## src/rtl/arb_pkg.sv

```systemverilog
// arb_pkg: shared entry layout, mode encodings and burst-count helper for the arbiter FIFO read side.
package arb_pkg;
    localparam int PV_W = 8;
    localparam int ARB_DW = 32;
    localparam logic [1:0] MODE_IDLE = 2'b00;
    localparam logic [1:0] MODE_SLV0 = 2'b01;
    localparam logic [1:0] MODE_SLV1 = 2'b10;
    localparam logic [1:0] MODE_RSVD = 2'b11;

    typedef struct packed {
        logic              source;
        logic [1:0]        mode;
        logic [PV_W-1:0]   proc_val;
        logic [ARB_DW-1:0] data;
    } arb_entry_t;

    // Remaining-beat count after a delivered beat; a zero length counts as one beat.
    function automatic logic [PV_W-1:0] burst_next(input logic [PV_W-1:0] cnt, input logic [PV_W-1:0] pv);
        return cnt != '0 ? cnt - 1'b1 : (pv != '0 ? pv - 1'b1 : '0);
    endfunction
endpackage

```

## src/rtl/drain_buf.sv

```systemverilog
// drain_buf: 2-entry in-order skid buffer; slot0 is always the head.
module drain_buf #(
    parameter int W = 41
) (
    input  logic         clk,
    input  logic         rst_n,
    input  logic         push,
    input  logic [W-1:0] push_data,
    input  logic         pop,
    output logic         head_valid,
    output logic [W-1:0] head_data,
    output logic [1:0]   occ
);
    logic [W-1:0] slot0, slot1;
    logic [1:0]   wr_idx;

    assign wr_idx     = occ - {1'b0, pop};
    assign head_valid = occ != 2'd0;
    assign head_data  = slot0;

    always_ff @(posedge clk or negedge rst_n) begin
        if (!rst_n) begin
            occ   <= '0;
            slot0 <= '0;
            slot1 <= '0;
        end else begin
            occ <= occ + {1'b0, push} - {1'b0, pop};
            if (pop) slot0 <= slot1;
            if (push && wr_idx == 2'd0) slot0 <= push_data;
            if (push && wr_idx == 2'd1) slot1 <= push_data;
        end
    end
endmodule

```

## src/rtl/arb_fifo_drain.sv

```systemverilog
// arb_fifo_drain: pops arbiter FIFO entries, filters by mode, routes by source tag
// and pulses per-source completion when a burst is fully delivered.
module arb_fifo_drain import arb_pkg::*; #(
    parameter int DW = 32
) (
    input  logic          clk,
    input  logic          rst_n,
    input  logic          fifo_empty,
    output logic          fifo_rd_en,
    input  logic [DW+10:0] fifo_rd_data,
    output logic [DW-1:0] mstr0_data,
    output logic [DW-1:0] mstr1_data,
    output logic          mstr0_valid,
    output logic          mstr1_valid,
    input  logic          mstr0_ready,
    input  logic          mstr1_ready,
    output logic          mstr0_cmplt,
    output logic          mstr1_cmplt,
    output logic          mode_err
);
    localparam int BW = DW + 1 + PV_W;

    logic            rd_q, push, pop, head_valid, beat0, beat1;
    logic [1:0]      occ;
    logic [2:0]      credit_used;
    logic [BW-1:0]   head;
    logic            in_src, h_src;
    logic [1:0]      in_mode;
    logic [PV_W-1:0] in_pv, h_pv, cnt0, cnt1, nxt0, nxt1;
    logic [DW-1:0]   in_data, h_data;

    assign {in_src, in_mode, in_pv, in_data} = fifo_rd_data;
    assign push = rd_q & (in_mode == MODE_SLV0 || in_mode == MODE_SLV1);

    drain_buf #(.W(BW)) u_buf (
        .clk        (clk),
        .rst_n      (rst_n),
        .push       (push),
        .push_data  ({in_src, in_pv, in_data}),
        .pop        (pop),
        .head_valid (head_valid),
        .head_data  (head),
        .occ        (occ)
    );

    assign {h_src, h_pv, h_data} = head;
    assign mstr0_valid = head_valid & ~h_src;
    assign mstr1_valid = head_valid & h_src;
    assign mstr0_data  = mstr0_valid ? h_data : '0;
    assign mstr1_data  = mstr1_valid ? h_data : '0;
    assign beat0       = mstr0_valid & mstr0_ready;
    assign beat1       = mstr1_valid & mstr1_ready;
    assign pop         = beat0 | beat1;

    // The in-flight read reserves a slot even if its mode later drops it.
    assign credit_used = {1'b0, occ} - {2'b0, pop} + {2'b0, rd_q};
    assign fifo_rd_en  = rst_n & ~fifo_empty & (credit_used < 3'd2);

    assign nxt0 = burst_next(cnt0, h_pv);
    assign nxt1 = burst_next(cnt1, h_pv);

    always_ff @(posedge clk or negedge rst_n) begin
        if (!rst_n) begin
            rd_q        <= 1'b0;
            mode_err    <= 1'b0;
            cnt0        <= '0;
            cnt1        <= '0;
            mstr0_cmplt <= 1'b0;
            mstr1_cmplt <= 1'b0;
        end else begin
            rd_q        <= fifo_rd_en;
            mode_err    <= mode_err | (rd_q & in_mode == MODE_RSVD);
            if (beat0) cnt0 <= nxt0;
            if (beat1) cnt1 <= nxt1;
            mstr0_cmplt <= beat0 & (nxt0 == '0);
            mstr1_cmplt <= beat1 & (nxt1 == '0);
        end
    end
endmodule

```

## config.mk

```make
export PLATFORM = asap7
export DESIGN_NAME = arb_fifo_drain
export DESIGN_NICKNAME = d
export VERILOG_FILES = /design/src/rtl/arb_pkg.sv /design/src/rtl/drain_buf.sv /design/src/rtl/arb_fifo_drain.sv
export SDC_FILE = /design/constraint.sdc
export NUM_CORES = 1
export LEC_CHECK = 0
export BUFFER_PORTS_ARGS = -buffer_cell BUFx2_ASAP7_75t_R
export CAP_MARGIN = 10
export CELL_PAD_IN_SITES_DETAIL_PLACEMENT = 1
export CELL_PAD_IN_SITES_GLOBAL_PLACEMENT = 2
export CORE_UTILIZATION = 34
export CORNER = WC
export DETAILED_ROUTE_END_ITERATION = 6
export PLACE_DENSITY_LB_ADDON = 0.25
export SLEW_MARGIN = 20
export SYNTH_ARGS = -nofsm -noshare
export SYNTH_HDL_FRONTEND = slang
export SYNTH_SLANG_ARGS = --single-unit
```

## constraint.sdc

```tcl
# times in ps, capacitances in fF
create_clock -name clk -period 440 [get_ports clk]
set_clock_uncertainty 15 [all_clocks]
set_input_delay 44 -clock clk [delete_from_list [all_inputs] [get_ports clk]]
set_output_delay 44 -clock clk [all_outputs]
set_load 10 [all_outputs]
```

# == Word level (Yosys, flattened, before mapping) ==
# Index checks and enable logic that the tools add are counted.
# totals
input_bits,48
latchBits,0
regBits,104
word_cells,54
n_memories,0
out_inout_bits,70
romBits,0
ram_bits,0
# classes
n_eq_ne,4
n_lt_le_gt_ge,1
n_shift,0
bitwise_logic,14
mux,7
div,0
n_addsub,8
multipliers,0
n_reduce_logical,11
# ops
cell,n
2-to-1 mux 41 bit,2
2-to-1 mux 32 bit,2
2-to-1 mux 8 bit,3
nonzero test 8 bit,3
subtractor 8 x 1 -> 8 bit (second input constant),3
logical NOT 8 bit,2
AND 1 bit,10
== test 2 x 1 -> 1 bit (second input constant),2
== test 2 bit (second input constant),2
nonzero test 2 bit,2
subtractor 2 x 1 -> 2 bit,2
adder 3 x 1 -> 3 bit,1
< comparator 3 x 2 -> 1 bit (second input constant),1
subtractor 2 x 1 -> 3 bit,1
adder 2 x 1 -> 2 bit,1
logical AND 1 bit,2
logical NOT 2 bit,1
NOT 1 bit,2
bitwise OR 1 bit,2
logical OR 1 bit,1

# == Logic depth before layout (Yosys ltp) ==
# Gate-level depths: netlist of run 1.
# logic_depth
ltp_word,8
depth_mapped,10
mapped_depth_nobuf,6

# == By module ==
# Synthesis of run 1 repeated with hierarchy kept, for this count alone.
# unflattened
cells_unflattened,679
hier_area_um2,89.025
# modules_own_cells
module,cells_each,instances,area_per_inst_um2,seq_area_each_um2
drain_buf,416,1,58.480,31.843
arb_fifo_drain,263,1,30.545,7.582

# == Worst setup path after synthesis of run 1 ==
# OpenSTA, ideal clock, no wires.
# synth_path
path_type,register -> register
startpoint,register u_buf.occ[1]
endpoint,register rd_q
t_required_ps,377.3
slack_ps,-100.0
setup_ps,47.7
n_path_buf,4
arrival_time_ps,477.2
stages_incl_launch_ff,11
period_less_slack_ps,540.0
cell_sequence,DFFASRHQNx1 > BUFx6f > AO21x1 > BUFx6f > INVx4 > AND2x4 > BUFx6f > OA21x2 > BUFx3 > OA211x2 > OA21x2
# synth_via
elab_chain_cells,8
elab_cells_between_ends,10
classes_between,add/sub (2); order compare (1); bitwise (6); reduce/logical (1)
# synth_lines
element,line_no,rtl
start: declaration,drain_buf.sv:12,output logic [1:0] occ
start signal: assignment,drain_buf.sv:27,"occ <= occ + {1'b0, push} - {1'b0, pop};"
nonzero test 2 bit,drain_buf.sv:18,assign head_valid = occ != 2'd0;
AND 1 bit,arb_fifo_drain.sv:48,assign mstr1_valid = head_valid & h_src;
named net mstr1_valid,arb_fifo_drain.sv:14,"output logic mstr1_valid,"
AND 1 bit,arb_fifo_drain.sv:52,assign beat1 = mstr1_valid & mstr1_ready;
bitwise OR 1 bit,arb_fifo_drain.sv:53,assign pop = beat0 | beat1;
subtractor 2 x 1 -> 3 bit,arb_fifo_drain.sv:56,"assign credit_used = {1'b0, occ} - {2'b0, pop} + {2'b0, rd_q};"
adder 3 x 1 -> 3 bit,arb_fifo_drain.sv:56,
< comparator 3 x 2 -> 1 bit,arb_fifo_drain.sv:57,assign fifo_rd_en = rst_n & ~fifo_empty & (credit_used < 3'd2);
AND 1 bit,arb_fifo_drain.sv:57,
named net fifo_rd_en,arb_fifo_drain.sv:9,"output logic fifo_rd_en,"
end signal: assignment,arb_fifo_drain.sv:71,rd_q <= fifo_rd_en;
end: declaration,arb_fifo_drain.sv:23,"logic rd_q, push, pop, head_valid, beat0, beat1;"
# The timed path passes the listed nets, and every way through them passes these cells.
# A chain may end at the register's enable or synchronous reset.

# == Worst setup path after layout of run 1 ==
# layout_path
startpoint,register u_buf.occ[1]
endpoint,output port fifo_rd_en
# layout_via
elab_chain_cells,8
elab_cells_between_ends,10
classes_between,add/sub (2); order compare (1); bitwise (6); reduce/logical (1)
# layout_lines
element,line_no
nonzero test 2 bit,drain_buf.sv:18
"AND 1 bit, on equally long branches","arb_fifo_drain.sv:47, arb_fifo_drain.sv:48"
"AND 1 bit, on equally long branches","arb_fifo_drain.sv:51, arb_fifo_drain.sv:52"
bitwise OR 1 bit,arb_fifo_drain.sv:53
subtractor 2 x 1 -> 3 bit (*),arb_fifo_drain.sv:56
adder 3 x 1 -> 3 bit (*),arb_fifo_drain.sv:56
< comparator 3 x 2 -> 1 bit (*),arb_fifo_drain.sv:57
AND 1 bit (*),arb_fifo_drain.sv:57
end: declaration,arb_fifo_drain.sv:9
# Mark *: on every way between the ends. The rest lies on a longest branch, timed or not.

==> results of run 1 <==
## sequential cells by signal, summed over array words and instances (netlist names)
register         count
mstr0_cmplt          1
rd_q                 1
u_buf.slot1         41
u_buf.head_data     41
u_buf.occ            2
cnt1                 8
mstr1_cmplt          1
mode_err             1
cnt0                 8
## power groups by stage
stage	clock, uW	combinational (uW)	sequential (uW)
after floorplan	0	784	473
after global placement	0	967	473
after global routing	137	1250	485
after detailed placement	0	979	476
final	129	1200	477
after CTS	131	1180	472
## stage by stage
| stage | std cells | setup WS [ps] | setup TNS [ps] | area (um2) |
|---|---|---|---|---|
| global placement | 1027 | -25.6 | -1001 | 111 |
| global route | 1161 | -122 | -11734 | 132 |
| detailed placement | 1027 | -32.8 | -1523 | 111 |
| finish | 1161 | -109 | -9695 | 132 |
| CTS | 1155 | -105 | -9135 | 130 |
| floorplan | 781 | -78.0 | -3092 | 97.5 |
## path summary, 6_finish.rpt
path                                   from                  end  slack, ps
setup / recovery               u_buf.occ[1]           fifo_rd_en       -109
hold / removal             fifo_rd_data[40]             mode_err         11
setup reg to reg               u_buf.occ[1]      u_buf.slot1[11]        -88
hold reg to reg                     cnt0[7]              cnt0[7]         86
max in group asynchronous             rst_n  u_buf.head_data[14]        313
min in group asynchronous             rst_n              cnt0[5]         22
## kinds of logic (layout without fill, tap and decap cells)
group                  count (synthesis)  after routing
buffers and inverters                120            380
XOR/XNOR                               9              9
AND/OR/NAND/NOR                      216            216
AO/OA/AOI/OAI                        228            228
other                                  1            104
flip-flops                           104            104
## synthesized netlist by cell type (all sizes together), types with 4 or more instances
library cell / number / area (um2)
XNOR2: 5 / 0.802
OR3: 4 / 0.350
DFFASRHQN: 104 / 39.4
BUF: 61 / 5.16
OAI21: 7 / 0.816
NOR2: 68 / 5.95
INV: 59 / 2.62
AND3: 48 / 4.20
AO21: 106 / 9.86
OA211: 50 / 5.83
OA21: 7 / 0.714
AOI21: 52 / 6.07
AND5: 5 / 0.583
AND4: 49 / 5.00
AND2: 15 / 1.37
XOR2: 4 / 0.642
NAND2: 22 / 1.92
## worst max-delay path, stage by stage (launching register included)
cell	delay (ps)
DFFASRHQNx1	112
AO21x2	57
INVx8	16
AND2x4	31
OR3x1	49
AND2x2	37
OA21x2	43
BUFx6f	38
## routing by layer
metal,global-route usage [%],share of wire [%],vias up,wire (um)
M1,-,-,2981,-
M2,20.9,36,4644,1020
M3,22.0,54,418,1520
M4,2.48,7.0,95,199
M5,2.12,3.2,0,90
M6,0,0,0,0
M7,0,0,-,0
## repair_timing
action	4_1_cts	5_1_grt
gates cloned	8	4
endpoints found under the hold margin	94	0
setup buffers	16	6
pin swaps	5	2
setup endpoints to repair	152	159
gates resized for setup	275	45
hold buffers	89	0
## placed cells by master (no fill, tap or decap), types with 46 or more instances in the layout
master       instances
AO21x1              64
TIEHIx1            104
BUFx6f              88
AND3x1              48
OA211x2             50
NOR2x1              46
AND4x1              49
DFFASRHQNx1        104
AOI21x1             52
BUFx2              179
INVx1               57
## final cells by class
| cell class | instances | area [um2] | share of cell area (%) |
|---|---|---|---|
| clock inverter | 6 | 1.56 | 1.18 |
| inverter | 59 | 2.74 | 2.08 |
| multi-input combinational | 453 | 47.2 | 35.8 |
| tie | 104 | 4.55 | 3.45 |
| sequential | 104 | 39.4 | 29.9 |
| timing repair buffer | 305 | 31.6 | 24.0 |
| clock buffer | 10 | 1.09 | 0.830 |
| tap | 120 | 3.50 | 2.66 |
==> results.toml, run 1 <==
[run_status]
outcome = "finished with violations"
failed_checks = "negative setup slack"

[min_path]
min_path_cells = 5
hold_class = "primary input to flip-flop"

[floorplanning]
die_h_um = 18.5
die-area_um2 = 343
row_count = 60
start_util_pct = 34.8
ios = 118
die_w_um = 18.5
coreArea_um2 = 267

[worst_setup_path]
crit_fanout = 4
end_kind = "output pin"
critPathKind = "flip-flop to output pin"
cp-start-kind = "flip-flop"
r2r_cells = 11
arrival_ps = 490
crit_required_ps = 381

[timing]
rsz0062_at_grt = "true"
max_freq_mhz = 1820
hold_viol = 0
tightest_slew_ps = 218
finalCritPeriodShare_pct = 125
drv_slew = 0
whs_ps = 10.7
finalCriticalPeriod_ps = 549
timing.final.ws_setup_ps = -109
relSlewSlack_pct = 31.7
setup_violations = 152

[yosys]
netlist_area_um2 = 92.9
ys.flop_type = "DFFASRHQNx1"
synth_compound_area_share_pct = 26.0
synth_comb_area_leader = "compound AO/OA/AOI/OAI gates"
netlist_instances = 678
synth-simple-area-share_pct = 21.6
synth_xor_area_share_pct = 1.55
ys_seq_area_share_pct = 42.4
ys_warn_count = 1
ys_ff_latch = 104
async_flop_share_pct = 100
synth.avg_cell_area_um2 = 0.137
synthAdderAreaFrac_pct = 0
ys_types = 28

[placed_design]
io_buffer_count = 117
globalplace.congestion = 0.550
hpwlAfterDp_mm = 1.81

[clocking]
cts_made_buffers = 9
clock_latency_ps = 105
cts_sinks = 104
htreeDepth = 3
clkTransAtPathRegs_ps = 52
cts_root_buf = "BUFx4"
cts_tree = "built"
clockBufferDepth = 2

[drt]
avgRoutedWirePerCell_um = 2.44
vias_per_cell = 7.01
via_count = 8138
drt_iter0_drc = 144
postRouteAntennaNets = 0
drc = 0
wl_mm = 2.83
firstDrtPassIters = 4

[global_route]
grt_overflow = 0
grt_start_max_net_pins = 47
grt_use_total_pct = 9.83
grt_pass1_vias = 8023
grt_first_pass_wirelength_mm = 4.29

[power_and_ir_drop]
internal-power_uw = 955
p_per_area_nw_per_um2 = 13700
ir_drop_v = 0.00522
p_leak_uw = 1.67
pwr-share-clk_pct = 7.1
p_total_uw = 1810
power_switching_uw = 853
seqPwrFrac_pct = 26.4
combPwrFrac_pct = 66.5
switching_share_pct = 47.1

[finish]
drive_gt1_share_pct = 45.4
area_growth_pct = 41.8
fill_cells = 1790
layout.nets = 1084
fin_util_pct = 49.3
n_antenna_cell = 0

[flow_run]
cap_violations = 0
(Power assumes the default switching activity.)
==> inputs of run 2 (changes only) <==
--- a/config.mk
+++ b/config.mk
@@ -11,6 +11,7 @@
 export CELL_PAD_IN_SITES_GLOBAL_PLACEMENT = 2
 export CORE_UTILIZATION = 34
 export CORNER = WC
+export CTS_BUF_LIST = BUFx16f_ASAP7_75t_R
 export DETAILED_ROUTE_END_ITERATION = 6
 export PLACE_DENSITY_LB_ADDON = 0.25
 export SLEW_MARGIN = 20
==> results.toml, run 2 (synthesized netlist as in run 1, its figures left out) <==
[run_status]
outcome = "finished with violations"
failed_checks = "negative setup slack"

[finish]
seq_area_um2 = 39.4
layout_common_cells = "104 x DFFASRHQNx1, 104 x TIEHIx1, 93 x BUFx2, 88 x BUFx6f, 64 x AO21x1"
fin_area_um2 = 128
layout.nets = 1001
n_antenna_cell = 0
drive_gt1_share_pct = 41.8
fill_cells = 1689
area_growth_pct = 38.2
multiInputGateArea_um2 = 47.8
fin_util_pct = 48.1

[drt]
drt_iter0_drc = 148
m4_length_um = 200
drt-m2-wl_um = 977
vias_per_cell = 7.25
via_count = 7813
firstDrtPassIters = 4
wl_m3_mm = 1.48
avgRoutedWirePerCell_um = 2.55
postRouteAntennaNets = 0
drc = 0
wl_mm = 2.75

[worst_setup_path]
end_kind = "output pin"
crit_required_ps = 381
critPathKind = "flip-flop to output pin"
critical_path.max_stage_delay_ps = 102
cp_num_buf_inv = 2
crit_slowest_cell = "DFFASRHQNx1"
arrival_ps = 441
reg2reg_from = "u_buf.occ[1]"
cp_cell_sequence = "AO21x2 -> INVx8 -> AND2x4 -> OR3x1 -> AND2x2 -> OA21x2 -> BUFx6f"
cp_top_family = "simple AND/OR/NAND/NOR gates"
cp-start-kind = "flip-flop"
startpoint = "u_buf.occ[1]"
crit_fanout = 4

[placed_design]
io_buffer_count = 117
globalplace.congestion = 0.550
dpl_cell_area_um2 = 111
dp_slack_ps = -32.8
hpwlAfterDp_mm = 1.81

[clocking]
clock_latency_ps = 71
htreeDepth = 3
clkTransAtPathRegs_ps = 22
clockBufferDepth = 2
cts_made_buffers = 9
cts_sinks = 104
cts_root_buf = "BUFx16f"
cts_tree = "built"

[min_path]
hold_start = "fifo_rd_data[24]"
hold_class = "primary input to flip-flop"

[timing]
whs_ps = 7.23
tightest_slew_ps = 213
finalCritPeriodShare_pct = 114
timing.final.ws_setup_ps = -60.3
hold_viol = 0
final.setup.tns_ps = -5279
max_freq_mhz = 2000
setup_violations = 150
relSlewSlack_pct = 33.5
finalCriticalPeriod_ps = 500
rsz0062_at_grt = "true"
drv_slew = 0

[power_and_ir_drop]
ir_drop_v = 0.00538
p_leak_uw = 1.65
p_per_area_nw_per_um2 = 14900

[floorplanning]
die_w_um = 18.5
row_count = 60
die_h_um = 18.5
die-area_um2 = 343
coreArea_um2 = 267
start_util_pct = 34.8
ios = 118

[global_route]
grt_use_total_pct = 9.64
grt_overflow = 0
grt_first_pass_wirelength_mm = 4.18
grt_start_max_net_pins = 47
grt_pass1_vias = 7655

[flow_run]
cap_violations = 0
[run 2: area by class of cell]
type	instances	area share (%)
Multi-Input combinational cell	453	37.2
Sequential cell	104	30.7
Timing Repair Buffer	222	20.2
Tie cell	104	3.54
Tap cell	120	2.73
Clock buffer	9	2.25
Inverter	59	2.11
Clock inverter	7	1.26
[run 2: report_power, final]
part / switching [uW] / internal, uW / leakage, uW
clock: 97.0 / 119 / 0.0765
sequential: 107 / 376 / 0.252
combinational: 669 / 546 / 1.32
[run 2: per-stage QoR]
stage / cells / power (uW)
global placement: 1027 / 1440
floorplan: 781 / 1260
CTS: 1078 / 1880
finish: 1078 / 1920
global route: 1078 / 1980
detailed placement: 1027 / 1450
[run 2: worst min-delay path, delay by kind of cell]
kind                   cells  cell delay [ps]
AO/OA/AOI/OAI              1               26
AND/OR/NAND/NOR            1               22
buffers and inverters      1               24
[run 2: worst paths after layout]
kind                                        to  slack (ps)  cells past startpoint
min in group asynchronous              cnt0[2]          43                      3
max reg2reg                     u_buf.slot1[6]         -57                     10
max                                 fifo_rd_en         -60                      7
min                        u_buf.head_data[24]           7                      3
max in group asynchronous  u_buf.head_data[14]         299                      3
min reg2reg                           mode_err          74                      1
[run 2: metal layers]
layer,up-vias,track usage (%),share of wire (%)
M3,431,21.6,54
M7,-,0,0
M2,4482,20.4,36
M4,87,2.18,7.3
M1,2813,-,-
M6,0,0,0
M5,0,2.32,3.2
[run 2: timing repair]
item                                    CTS  global route
setup buffers                            19             2
gates cloned                             13             2
gates resized for setup                 298            36
pin swaps                                12             1
endpoints found under the hold margin    23             0
endpoints found under the setup margin  149           155
hold buffers                              4             0
